**config.mk**
```make
export PLATFORM = ihp-sg13g2
export DESIGN_NAME = sop_eval_seq
export DESIGN_NICKNAME = d
export VERILOG_FILES = /design/src/rtl/sop_eval_seq.sv
export SDC_FILE = /design/constraint.sdc
export NUM_CORES = 1
export LEC_CHECK = 0
export BUFFER_PORTS_ARGS = -buffer_cell sg13g2_buf_2
export CELL_PAD_IN_SITES_DETAIL_PLACEMENT = 2
export CELL_PAD_IN_SITES_GLOBAL_PLACEMENT = 2
export CORE_MARGIN = 24
export CORE_UTILIZATION = 46
export CTS_CLUSTER_DIAMETER = 80
export DETAILED_ROUTE_END_ITERATION = 8
export PLACE_DENSITY_LB_ADDON = 0.1
export RECOVER_POWER = 100
export SYNTH_ARGS = -nofsm -noshare
export SYNTH_HDL_FRONTEND = slang
export SYNTH_SLANG_ARGS = --single-unit
```
**constraint.sdc**
```tcl
create_clock -name i_clk -period 1.71 [get_ports i_clk]
set_input_delay 0.0855 -clock i_clk [delete_from_list [all_inputs] [get_ports i_clk]]
set_output_delay 0.0855 -clock i_clk [all_outputs]
set_load 0.05 [all_outputs]
```
**src/rtl/sop_eval_seq.sv**
```systemverilog
// rtl/sop_eval_seq.sv - sequential sum-of-products evaluator; option macro SOP_EVAL_HIT_COUNT_EN
module sop_eval_seq #(
  parameter int  NIN   = 6,
  parameter int  NTERM = 16,
  localparam int IW    = $clog2(NTERM)
) (
  input  logic          i_clk,
  input  logic          i_rst_n,
  input  logic          i_cfg_we,
  input  logic [IW-1:0] i_cfg_idx,
  input  logic [NIN-1:0] i_cfg_care,
  input  logic [NIN-1:0] i_cfg_val,
  input  logic          i_cfg_en,
  output logic          o_busy,
  input  logic          i_in_valid,
  output logic          o_in_ready,
  input  logic [NIN-1:0] i_in_vec,
  output logic          o_out_valid,
  input  logic          i_out_ready,
  output logic          o_out_f,
  output logic [IW-1:0] o_out_hit_idx,
  output logic [IW:0]   o_out_hit_cnt
);

  typedef enum logic [1:0] {S_IDLE, S_SCAN, S_DONE} state_t;

  state_t          r_state, w_state_nxt;
  logic [NIN-1:0]  r_care [NTERM];
  logic [NIN-1:0]  r_val  [NTERM];
  logic [NTERM-1:0] r_en;
  logic [NIN-1:0]  r_vec, w_vec_nxt;
  logic [IW-1:0]   r_idx, w_idx_nxt;
  logic            r_f, w_f_nxt;
  logic [IW-1:0]   r_hit_idx, w_hit_idx_nxt;
  logic [IW:0]     r_hit_cnt, w_hit_cnt_nxt;
  logic            r_out_valid, r_busy, r_in_ready;
  logic [NTERM-1:0] w_match;
  logic            w_hit, w_last, w_cfg_ok;

  // The table may only change while no evaluation is in flight
  assign w_cfg_ok = (r_state == S_IDLE) && i_cfg_we;
  assign w_hit    = w_match[r_idx];
  assign w_last   = (r_idx == IW'(NTERM - 1));

  // Per-slot cube match against the latched input vector
  always_comb begin
    w_match = '0;
    for (int t = 0; t < NTERM; t++)
      w_match[t] = r_en[t] & (((r_vec ^ r_val[t]) & r_care[t]) == '0);
  end

  // Next-state and next datapath values
  always_comb begin
    w_state_nxt   = r_state;
    w_vec_nxt     = r_vec;
    w_idx_nxt     = r_idx;
    w_f_nxt       = r_f;
    w_hit_idx_nxt = r_hit_idx;
    w_hit_cnt_nxt = r_hit_cnt;
    case (r_state)
      S_IDLE: begin
        if (i_in_valid) begin
          w_vec_nxt     = i_in_vec;
          w_idx_nxt     = '0;
          w_f_nxt       = 1'b0;
          w_hit_idx_nxt = '0;
          w_hit_cnt_nxt = '0;
          w_state_nxt   = S_SCAN;
        end
      end
      S_SCAN: begin
`ifdef SOP_EVAL_HIT_COUNT_EN
        // Full scan: count every match, remember only the first
        if (w_hit) begin
          w_hit_cnt_nxt = r_hit_cnt + (IW+1)'(1);
          w_f_nxt       = 1'b1;
          if (r_hit_cnt == '0) w_hit_idx_nxt = r_idx;
        end
        if (w_last) w_state_nxt = S_DONE;
        else        w_idx_nxt   = r_idx + IW'(1);
`else
        // Early exit on the first matching cube; count stays zero
        if (w_hit) begin
          w_f_nxt       = 1'b1;
          w_hit_idx_nxt = r_idx;
          w_state_nxt   = S_DONE;
        end else if (w_last) begin
          w_state_nxt   = S_DONE;
        end else begin
          w_idx_nxt     = r_idx + IW'(1);
        end
`endif
      end
      S_DONE: begin
        if (i_out_ready) w_state_nxt = S_IDLE;
      end
      default: w_state_nxt = S_IDLE;
    endcase
  end

  // State, datapath, enables and registered handshake outputs
  always_ff @(posedge i_clk or negedge i_rst_n) begin
    if (!i_rst_n) begin
      r_state     <= S_IDLE;
      r_vec       <= '0;
      r_idx       <= '0;
      r_f         <= 1'b0;
      r_hit_idx   <= '0;
      r_hit_cnt   <= '0;
      r_out_valid <= 1'b0;
      r_busy      <= 1'b0;
      r_in_ready  <= 1'b1;
      r_en        <= '0;
    end else begin
      r_state     <= w_state_nxt;
      r_vec       <= w_vec_nxt;
      r_idx       <= w_idx_nxt;
      r_f         <= w_f_nxt;
      r_hit_idx   <= w_hit_idx_nxt;
      r_hit_cnt   <= w_hit_cnt_nxt;
      r_out_valid <= (w_state_nxt == S_DONE);
      r_busy      <= (w_state_nxt != S_IDLE);
      r_in_ready  <= (w_state_nxt == S_IDLE);
      for (int t = 0; t < NTERM; t++)
        if (w_cfg_ok && (i_cfg_idx == IW'(t))) r_en[t] <= i_cfg_en;
    end
  end

  // Cube storage; contents are don't-care until the slot is enabled
  always_ff @(posedge i_clk) begin
    for (int t = 0; t < NTERM; t++) begin
      if (w_cfg_ok && (i_cfg_idx == IW'(t))) begin
        r_care[t] <= i_cfg_care;
        r_val[t]  <= i_cfg_val;
      end
    end
  end

  assign o_busy        = r_busy;
  assign o_in_ready    = r_in_ready;
  assign o_out_valid   = r_out_valid;
  assign o_out_f       = r_f;
  assign o_out_hit_idx = r_hit_idx;
  assign o_out_hit_cnt = r_hit_cnt;

endmodule

```
======== After elaboration in Yosys (flattened, before gate mapping) ========
Memories as Yosys holds them, arrays and structs flattened.
Cells that the tools add are included.
storage, ports and cells
  memories ................................ 2
  bits in writable memories ............... 192
  input port bits ......................... 28
  output and inout port bits .............. 13
  register bits after elaboration ......... 36
memories
  memory  depth  bits a word  read ports  clocked after Yosys merged registers in  wr ports  RTL line  RTL
  r_care  16     6            16          0                                        1         28        logic [NIN-1:0] r_care [NTERM];
  r_val   16     6            16          0                                        1         29        logic [NIN-1:0] r_val [NTERM];
operators by class
  $add $sub $neg .......................... 1
  reduce and logical (&&, ||, !) cells .... 71
  bitwise logic cells ..................... 48
  equal/unequal tests ..................... 23
  mux-type cells .......................... 138
  magnitude comparators ................... 1
operator list
  kind                   count
  $mux W6                30
  $reduce_or A6 Y1       30
  $mux W4                34
  $and A6 B6 Y6          16
  $logic_not A6 Y1       16
  $xor A6 B6 Y6          16
  $mux W1                65
  $eq A4 B4 Y1 const B   9
  $logic_and A1 B1 Y1    17
  $and A1 B1 Y1          16
  $eq A4 B3 Y1 const B   4
  $pmux W4 S2            2
  $eq A4 B2 Y1 const B   2
  $mux W2                4
  $ne A2 B2 Y1 const B   4
  $pmux W2 S3            1
  $lt A4 B5 Y1 const B   1
  $add A4 B1 Y4 const B  1
  $bmux W1 S4            1
  $eq A2 B2 Y1 const B   2
  $eq A4 B1 Y1 const B   1
  $logic_not A2 Y1       2
  $logic_not A4 Y1       1
  $reduce_and A4 Y1      1
  other kinds (5)        6

======== Depth between registers and ports, before layout ========
Gate-level depths: netlist (run 1).
  depth in word-level cells ............... 21
  gate-level depth with buffers ........... 10
  gate-level depth less buffers ........... 8

======== Worst setup path before layout (run 1) ========
No wires, ideal clock.
  path type ............................... reg-to-reg
  start point ............................. reg r_vec[3]
  end point ............................... reg r_hit_idx[0], in the netlist o_out_hit_idx[0]
  data required time ...................... 1.592 ns
  slack ................................... 0.300 ns
  period minus slack after synthesis ...... 1.410 ns
  data arrival time ....................... 1.292 ns
  cell stages (with the launch flop) ...... 11
  cell sequence ........................... dfrbpq_1 -> buf_16 -> buf_16 -> xor2_1 -> a22oi_1 -> nand4_1 -> a21o_1 -> a22oi_1 -> a22oi_1 -> nand2b_2 -> mux2_1
between the ends
  cells in the longest elaborated chain, start to end .. 8
RTL lines
  item                               RTL line  RTL
  start, declared                    31        logic [NIN-1:0] r_vec, w_vec_nxt;
  start signal, assigned             116       r_vec <= w_vec_nxt;
  $xor A6 B6 Y6                      49        w_match[t] = r_en[t] & (((r_vec ^ r_val[t]) & r_care[t]) == '0);
  $and A6 B6 Y6                      49
  $logic_not A6 Y1                   49
  $and A1 B1 Y1                      49
  $bmux W1 S4 (*)                    42        assign w_hit = w_match[r_idx];
  $mux W1 (not written as such) (*)  42
  $ne A2 B2 Y1 (no line) (*)         -
  $reduce_and A3 Y1 (no line) (*)    -
  end signal, assigned               119       r_hit_idx <= w_hit_idx_nxt;
  end, declared                      34        logic [IW-1:0] r_hit_idx, w_hit_idx_nxt;
Mark *: on every way between the ends. The rest lies on a longest branch, timed or not. The select of a mux whose other input is x is not followed.
A chain may end at the register's enable or synchronous reset.

======== Final worst setup path (run 1) ========
  start point ............................. reg r_vec[5]
  end point ............................... reg r_hit_idx[1], in the netlist o_out_hit_idx[1]
The elaborated chain is that of the path after synthesis.

==> flow_summary.toml, run 1 <==
[die]
tapCellCount = 0
die_area_mm2 = 0.06387
core_mm2 = 0.04097
initial_core_util_pct = 47.06
die_w_um = 252.7
rows = 53
io_pins = 41
fp.dieH_um = 252.7

[power_and_ir_drop]
leakage_nw = 1270
p_int_mw = 16.38
peakVddDrop_v = 0.01715
design_power_total_mw = 21.34
cellPowerDensity_mw_per_mm2 = 929.8
pwr-share-comb_pct = 23.1
power_switching_mw = 4.952
clkPwrFrac_pct = 22.7
swShare_pct = 23.21
pwr-share-seq_pct = 54.2

[sta]
fmax_mhz = 594.6
rsz0062_at_grt = "true"
worst_slew_pin_slew_ns = 0.3572
drv_fanout = 0
hold_viol_final = 0
setup_viol = 0
drv_slew = 0
relSlewSlack_pct = 85.75
setup_ws_ns = 0.02825
skew_ns = 0.004765
min_period_ns = 1.682
finalCritPeriodShare_pct = 98.35

[detailed_routing]
ant_nets = 0
drt_first_iter_violations = 355
viasPerCell = 6.072
wl_per_cell_um = 37.91
route.detailed.drc = 0
drt_wl_total_mm = 42.23
num_vias = 6764
first_pass_iters = 4

[clock_tree]
clockRootBuffer = "buf_8"
clkTransAtPathRegs_ns = 0.03
cts_tree = "built"
cts.sinks = 227
clkLatencyLatePin_ns = 0.30
htree_num_levels = 3
cts_buffers = 38
clock_path_buffers = 3

[cells_and_area]
drive_gt1_share_pct = 11.13
fin_util_pct = 56.01
layout.nets = 1140
num_antenna_cells = 0
syn_to_final_growth_pct = 19.02
fill_cells = 2262

[grt]
grt_max_degree = 9
grt_pass1_vias = 7696
antenna_found_initial = 0
grt.overflow.total = 0
grt_pass1_wl_mm = 62.91
gr-usage-all-layers_pct = 8.684

[placement]
dp_slack_ns = -0.05501
dp_hpwl_mm = 31.71
io_buffers = 35
globalplace.congestion = 0.4949

[run_status]
status = "complete, no violations"

[yosys]
ys.flop_type = "dfrbpq_1"
ys_seq_area_share_pct = 57.68
synth_area_mm2 = 0.01928
ys_seq_elements = 227
ys_types = 37
synth_area_per_cell_um2 = 24.19
synth_warnings = 1
syn-instance-count = 797

[min_path]
worstHoldPathType = "primary input to register"

[worst_setup_path]
crit_family = "simple AND/OR/NAND/NOR gates"
crit_type = "register to register"
max_stage_delay_ns = 0.22
path_max_fanout = 8
crit_path_end_kind = "register"
worstPathRequired_ns = 1.88
cp_cell_sequence = "buf_8, xor2_1, a22oi_1, nand4_1, and3_1, a22oi_1, buf_8, a22oi_1, nand2b_2, mux2_1"
critPathSlowestCell = "dfrbpq_1"
path_common_cell = "a22oi_1"
start_kind = "register"
path_buf_inv = 2
critPathArrivalTime_ns = 1.86

[job]
drv_cap = 0
-- power groups by stage --
stage	logic [mW]	registers, mW	clock network, mW
2_1_floorplan	3.84	11.2	0
3_3_place_gp	4.63	11.5	0
3_5_place_dp	4.78	11.6	0
4_1_cts	4.89	11.6	4.85
5_1_grt	5.36	11.8	5.05
6_report	4.94	11.6	4.83
-- worst paths after layout --
path | cells after the start | slack (ns) | to | from
hold / removal | 2 | 0.03 | r_val[0][33] | i_cfg_val[3]
setup reg to reg | 10 | 0.03 | o_out_hit_idx[1] | r_vec[5]
setup / recovery | 10 | 0.03 | o_out_hit_idx[1] | r_vec[5]
hold reg to reg | 2 | 0.30 | o_out_f | o_out_f
min in group asynchronous | 1 | 0.25 | r_vec[3] | i_rst_n
max in group asynchronous | 3 | 0.90 | r_idx[2] | i_rst_n
-- stage by stage --
| step | instances | cell area [um^2] | hold slack [ns] | setup TNS, ns |
|---|---|---|---|---|
| floorplan | 992 | 20700 | 0.1825 | 0 |
| global placement | 1060 | 21060 | 0.2940 | -0.01672 |
| detailed placement | 1060 | 21060 | 0.2914 | -0.2005 |
| CTS | 1108 | 22900 | 0.008197 | 0 |
| global route | 1114 | 22950 | 0.001670 | -1.762 |
| finish | 1114 | 22950 | 0.02623 | 0 |
-- layer usage --
layer	wire, um	vias to the layer above	track usage (%)
Metal1	-	3403	-
Metal2	23350	3290	21.79
Metal3	18220	71	13.73
Metal4	661	0	0.04703
Metal5	0	-	0
-- registers in the layout, indices dropped and copies added, names as in the netlist --
name and count:
r_en 16, r_idx 4, o_out_hit_idx 4, o_in_ready 1, r_vec 6, o_out_f 1, r_state 1, r_care 96
r_val 96, o_busy 1, o_out_valid 1
-- cell type report --
type                    instances  area, um^2  area share, %
multi-input cells             491        7092          30.91
flip-flops and latches        227       11130          48.52
repair buffers                149        1537          6.697
inverters                       8       45.36         0.1977
tie cells                     197        1430          6.231
clock buffers                  42        1709          7.448
-- synth_stat cells, types with 8 or more instances --
library cell / n / area (um^2)
nor2_1: 15 / 108.9
buf_1: 43 / 312.1
nand2_1: 29 / 210.5
buf_16: 11 / 499.0
a21oi_1: 18 / 163.3
a22oi_1: 36 / 390.5
buf_2: 9 / 81.65
nand2b_1: 11 / 99.79
xor2_1: 96 / 1393
dfrbpq_1: 227 / 11120
mux2_1: 217 / 3937
o21ai_1: 8 / 72.58
nand4_1: 13 / 141.5
-- cell families (layout without fill, tap and decap cells) --
kind of cell / Yosys count / after routing / synth area share (%)
muxes: 218 / 218 / 20.53
DFF: 227 / 227 / 57.68
other: 2 / 197 / 0.07529
buffers and inverters: 77 / 199 / 5.506
xor gates and xnor gates: 96 / 96 / 7.228
and+or+nand+nor: 111 / 111 / 5.468
AOI/OAI and AO/OA: 66 / 66 / 3.513
-- cells in the final DEF (no fill, tap or decap), drive strengths merged --
cell type / instances
dfrbpq: 227
mux2: 218
tiehi: 192
buf: 185
xor2: 96
a22oi: 36
nand2: 30
a21oi: 18
nor2: 15
nand4: 13
nand2b: 12
nor3: 10
o21ai: 8
inv: 8
nand3: 7
and4: 6
dlygate4sd3: 6
nand3b: 5
tielo: 5
a21o: 4
and2: 4
nor4: 2
and3: 2
or2: 2
nor2b: 2
or4: 1
-- what timing repair did --
item                                    4_1_cts  5_1_grt
endpoints found under the setup margin        8       34
hold endpoints to repair                      6        0
setup buffers                                 0        6
resized for setup                             6       16
pin swaps                                     2       13
hold buffers                                  6        0
Note: power is estimated with default switching activity, not from simulation.
==> inputs of run 2 (changes only) <==
--- a/config.mk
+++ b/config.mk
@@ -14,6 +14,7 @@
 export DETAILED_ROUTE_END_ITERATION = 8
 export PLACE_DENSITY_LB_ADDON = 0.1
 export RECOVER_POWER = 100
+export SETUP_SLACK_MARGIN = 0.15
 export SYNTH_ARGS = -nofsm -noshare
 export SYNTH_HDL_FRONTEND = slang
 export SYNTH_SLANG_ARGS = --single-unit
==> constraint.sdc (replaced) <==
create_clock -name i_clk -period 1.71 [get_ports i_clk]
set_input_delay 0.342 -clock i_clk [delete_from_list [all_inputs] [get_ports i_clk]]
set_output_delay 0.342 -clock i_clk [all_outputs]
set_load 0.05 [all_outputs]
==> flow_summary.toml, run 2 (synthesis results as in run 1) <==
[detailed_routing]
first_pass_iters = 4
drt_first_iter_violations = 268
viasPerCell = 6.054
wl_per_cell_um = 38.51
route.metal3.wl_mm = 18.32
num_vias = 6829
ant_nets = 0
metal2_length_mm = 24.66
drt_wl_total_mm = 43.44
route.detailed.drc = 0
wl_metal4_um = 448

[job]
drv_cap = 0

[grt]
grt_pass1_vias = 7773
grt.overflow.total = 0
gr-usage-all-layers_pct = 8.953
antenna_found_initial = 0
grt_max_degree = 9
grt_pass1_wl_mm = 64.74

[power_and_ir_drop]
leakage_nw = 1264
power_switching_mw = 5.072
clkPwrFrac_pct = 22.0
swShare_pct = 23.40
peakVddDrop_v = 0.01153
pwr-share-comb_pct = 24.7
p_int_mw = 16.60
pwr-share-seq_pct = 53.3
cellPowerDensity_mw_per_mm2 = 938.8
design_power_total_mw = 21.68

[sta]
setup_viol = 2
rsz0062_at_grt = "true"
min_period_ns = 1.716
drv_fanout = 0
drv_slew = 0
setup_ws_ns = -0.006094
whs_ns = 0.2494
relSlewSlack_pct = 85.38
worst_slew_pin_slew_ns = 0.3666
skew_ns = 0.007706
fmax_mhz = 582.7
finalCritPeriodShare_pct = 100.4
hold_viol_final = 0

[die]
initial_core_util_pct = 47.06
die_area_mm2 = 0.06387
rows = 53
die_w_um = 252.7
fp.dieH_um = 252.7
core_mm2 = 0.04097
io_pins = 41
tapCellCount = 0

[min_path]
worstHoldPathType = "primary input to register"

[clock_tree]
htree_num_levels = 3
clkLatencyLatePin_ns = 0.30
clockRootBuffer = "buf_8"
cts_tree = "built"
clock_path_buffers = 3
cts_buffers = 38
cts.sinks = 227
clkTransAtPathRegs_ns = 0.03

[cells_and_area]
syn_to_final_growth_pct = 19.75
num_antenna_cells = 0
fin_util_pct = 56.36
layout.nets = 1153
layout_commonest_cell = "dfrbpq_1"
fill_cells = 2236
top_regs = "r_care x96, r_val x96, r_en x16"
final_cell_mix = "dfrbpq_1, mux2_1, tiehi, buf_1, xor2_1"
drive_gt1_share_pct = 11.61

[run_status]
status = "complete, but fails checks"
violations = "setup timing"

[worst_setup_path]
critPathArrivalTime_ns = 1.87
path_max_fanout = 7
crit_path_end_kind = "register"
crit_type = "register to register"
start_kind = "register"
worstPathRequired_ns = 1.86

[placement]
io_buffers = 35
dp_hpwl_mm = 31.60
globalplace.congestion = 0.4936
[run 2: cell count changes in the layout (fill, tap and decap cells not counted), sizes merged]
cell | before | now
buf | 185 | 204
dlygate4sd3 | 6 | 0
inv | 8 | 9
[run 2: worst paths after layout]
path                                from  cells past startpoint  slack [ns]            end
hold reg to reg            r_care[1][21]                      1        0.32  r_care[1][21]
setup reg to reg                r_vec[0]                     11      -0.006        o_out_f
max in group asynchronous        i_rst_n                      3        0.72       r_en[12]
min in group asynchronous        i_rst_n                      1        0.29       r_en[11]
hold / removal               i_in_vec[4]                      2        0.25       r_vec[4]
setup / recovery                r_vec[0]                     11      -0.006        o_out_f
[run 2: what timing repair did]
action,CTS,global route
setup buffers,15,8
pin swaps,24,15
endpoints found under the setup margin,90,146
hold buffers,0,0
gates resized for setup,38,11
[run 2: worst max-delay path, stage by stage, from the launching register on]
cell      delay, ns
dfrbpq_2       0.22
buf_2          0.19
xor2_1         0.11
a22oi_1        0.11
nand4_1        0.13
a21o_1         0.15
a22oi_1        0.12
buf_8          0.12
a22oi_1        0.10
nand2b_2       0.17
buf_1          0.11
o21ai_1        0.04
[run 2: area by class of cell]
class | count | area (um^2) | share of cell area (%)
tie | 197 | 1430 | 6.193
clock inverter | 1 | 7.258 | 0.03143
inverter | 8 | 45.36 | 0.1965
multi-input combinational | 491 | 7147 | 30.95
timing repair buffer | 162 | 1638 | 7.096
sequential | 227 | 11130 | 48.22
clock buffer | 42 | 1687 | 7.308
[run 2: metrics by stage]
step	area [um^2]	setup slack, ns	std cells	setup TNS, ns
2_1_floorplan	20700	0.3000	992	0
3_3_place_gp	21100	0.001104	1062	0
3_5_place_dp	21100	-0.09368	1062	-0.3637
4_1_cts	23190	0.007182	1120	0
5_1_grt	23090	-0.1315	1128	-0.9141
6_report	23090	-0.006094	1128	-0.007195
[run 2: power groups by stage]
stage	clock (mW)	combinational [mW]	sequential (mW)
6_report	4.76	5.36	11.6
5_1_grt	5.00	5.80	11.7
4_1_cts	4.80	5.23	11.6
3_5_place_dp	0	4.79	11.6
3_3_place_gp	0	4.62	11.4
2_1_floorplan	0	3.84	11.2
[run 2: layer usage]
metal / track usage [%] / vias up / share of wire [%]
Metal2: 23.12 / 3336 / 57
Metal1: - / 3425 / -
Metal4: 0.08734 / 0 / 1.0
Metal5: 0 / - / 0
Metal3: 13.61 / 68 / 42
==> inputs of run 3 (changes only) <==
--- a/config.mk
+++ b/config.mk
@@ -10,7 +10,7 @@
 export CELL_PAD_IN_SITES_GLOBAL_PLACEMENT = 2
 export CORE_MARGIN = 24
 export CORE_UTILIZATION = 46
-export CTS_CLUSTER_DIAMETER = 80
+export CTS_CLUSTER_DIAMETER = 40
 export DETAILED_ROUTE_END_ITERATION = 8
 export PLACE_DENSITY_LB_ADDON = 0.1
 export RECOVER_POWER = 100
==> constraint.sdc (replaced) <==
create_clock -name i_clk -period 1.71 [get_ports i_clk]
set_input_delay 0.0855 -clock i_clk [delete_from_list [all_inputs] [get_ports i_clk]]
set_output_delay 0.0855 -clock i_clk [all_outputs]
set_load 0.05 [all_outputs]
==> flow_summary.toml, run 3 (synthesis results as in run 1) <==
[worst_setup_path]
crit_family = "simple AND/OR/NAND/NOR gates"
cp_cell_sequence = "buf_8, buf_1, xor2_1, a22oi_1, nand4_1, and3_2, a22oi_1, buf_8, a22oi_1, nand2b_2, mux2_1"
max_stage_delay_ns = 0.22
path_common_cell = "a22oi_1"
path_max_fanout = 4
path_buf_inv = 3
critPathArrivalTime_ns = 1.93
crit_type = "register to register"
reg2reg_slack_ns = -0.03
worstPathRequired_ns = 1.91
crit_path_end_kind = "register"
start_kind = "register"
reg2reg_depth = 11
critPathSlowestCell = "dfrbpq_2"
rr_startpoint = "r_vec[4]"
r2r_end = "o_out_hit_idx[1]"

[detailed_routing]
num_vias = 7164
drt_first_iter_violations = 329
ant_nets = 0
viasPerCell = 6.025
drt_wl_total_mm = 45.42
first_pass_iters = 4
route.detailed.drc = 0
wl_per_cell_um = 38.20

[die]
rows = 53
die_area_mm2 = 0.06387
io_pins = 41
die_w_um = 252.7
tapCellCount = 0
fp.dieH_um = 252.7
initial_core_util_pct = 47.06
core_mm2 = 0.04097

[clock_tree]
cts.sinks = 227
clock_path_buffers = 3
cts_tree = "built"
cts_buffers = 55
htree_num_levels = 3
clkTransAtPathRegs_ns = 0.02
clockRootBuffer = "buf_8"
clkLatencyLatePin_ns = 0.32

[min_path]
hp-start = "i_cfg_care[1]"
worstHoldPathType = "primary input to register"
holdPathEnd = "r_care[1][43]"
hold_depth = 2

[power_and_ir_drop]
design_power_total_mw = 24.03
leakage_nw = 1221
peakVddDrop_v = 0.01468
cellPowerDensity_mw_per_mm2 = 987.2

[placement]
io_buffers = 35
dp_slack_ns = -0.05501
dp_hpwl_mm = 31.71
globalplace.congestion = 0.4949
dpl.cell_count = 1060
place_area_mm2 = 0.02106

[cells_and_area]
fin_cells = 1189
fin_util_pct = 59.42
top_regs = "r_care x96, r_val x96, r_en x16"
drive_gt1_share_pct = 13.71
num_antenna_cells = 0
layout.nets = 1184
final_cell_mix = "dfrbpq_1, mux2_1, tiehi, buf_1, xor2_1"
layout_commonest_cell = "dfrbpq_1"
syn_to_final_growth_pct = 26.25
finalInstanceArea_mm2 = 0.02434

[grt]
antenna_found_initial = 0
gr-usage-all-layers_pct = 9.294
grt.overflow.total = 0
grt_pass1_wl_mm = 66.82
grt_pass1_vias = 7881
grt_max_degree = 9

[sta]
drv_fanout = 0
finalCritPeriodShare_pct = 101.7
hold_viol_final = 0
skew_ns = 0.007901
min_period_ns = 1.739
setup_viol = 5
drv_slew = 0
relSlewSlack_pct = 84.25
setup_ws_ns = -0.02870
fmax_mhz = 575.1
rsz0062_at_grt = "true"
worst_slew_pin_slew_ns = 0.3949

[run_status]
violations = "setup timing"
status = "complete, but fails checks"

[job]
drv_cap = 0
[run 3: cell types whose count changed in the layout (fill, tap and decap cells not counted), moves of 3 or more]
cell / before / now
buf_16: 36 / 51
dlygate4sd3_1: 0 / 13
buf_8: 24 / 34
inv_2: 2 / 12
inv_1: 7 / 15
buf_2: 37 / 40
inv_4: 0 / 3
nand2_1: 27 / 30
nand2_2: 3 / 0
nor3_1: 5 / 8
nor3_2: 5 / 2
[run 3: worst max-delay path by stage]
stage / start / endpoint / slack (ns) / cells past startpoint
CTS: r_vec[0] / o_out_hit_idx[1] / 0.05 / 10
global placement: r_idx[1] / o_out_hit_idx[2] / -0.006 / 9
detailed placement: r_idx[1] / o_out_hit_idx[1] / -0.06 / 9
global route: r_vec[4] / o_out_hit_idx[2] / -0.13 / 11
finish: r_vec[4] / o_out_hit_idx[1] / -0.03 / 11
floorplan: r_vec[3] / o_out_hit_idx[0] / 0.30 / 10
[run 3: timing repair]
action                                 CTS  global route
endpoints found under the hold margin   17             0
resized for setup                       23            12
hold buffers                            13             0
cloned                                   0             0
pin swaps                               17            16
setup endpoints to repair               79            79
setup buffers                           10            16
[run 3: report_power, final]
group | internal, mW | total [mW] | switching, mW
sequential | 10.5 | 11.6 | 1.12
clock | 5.05 | 7.13 | 2.08
combinational | 2.82 | 5.26 | 2.44
[run 3: layout make-up]
cell class / instances / area (um^2)
fill: 2164 / 16630
sequential: 227 / 11140
multi-input combinational: 491 / 7100
clock buffer: 68 / 2693
timing repair buffer: 176 / 1782
tie: 197 / 1430
clock inverter: 22 / 156.0
inverter: 8 / 45.36
[run 3: metrics by stage]
step           setup TNS, ns  hold WS (ns)
2_1_floorplan              0        0.1825
3_3_place_gp        -0.01672        0.2940
3_5_place_dp         -0.2005        0.2914
4_1_cts                    0       0.02165
5_1_grt               -2.325       0.01849
6_report             -0.1058       0.03389
[run 3: layer usage]
layer	share of wire [%]	wire, um	global-route usage [%]	vias up
Metal5	0	0	0	-
Metal4	1.1	492	0.05375	0
Metal3	42	19010	14.06	68
Metal2	57	25920	24.13	3556
Metal1	-	-	-	3540
[run 3: worst register-to-register path, stage by stage, from the launching register on]
cell,delay (ns)
dfrbpq_2,0.22
buf_8,0.10
buf_1,0.08
xor2_1,0.11
a22oi_1,0.13
nand4_1,0.13
and3_2,0.14
a22oi_1,0.14
buf_8,0.13
a22oi_1,0.11
nand2b_2,0.18
mux2_1,0.16
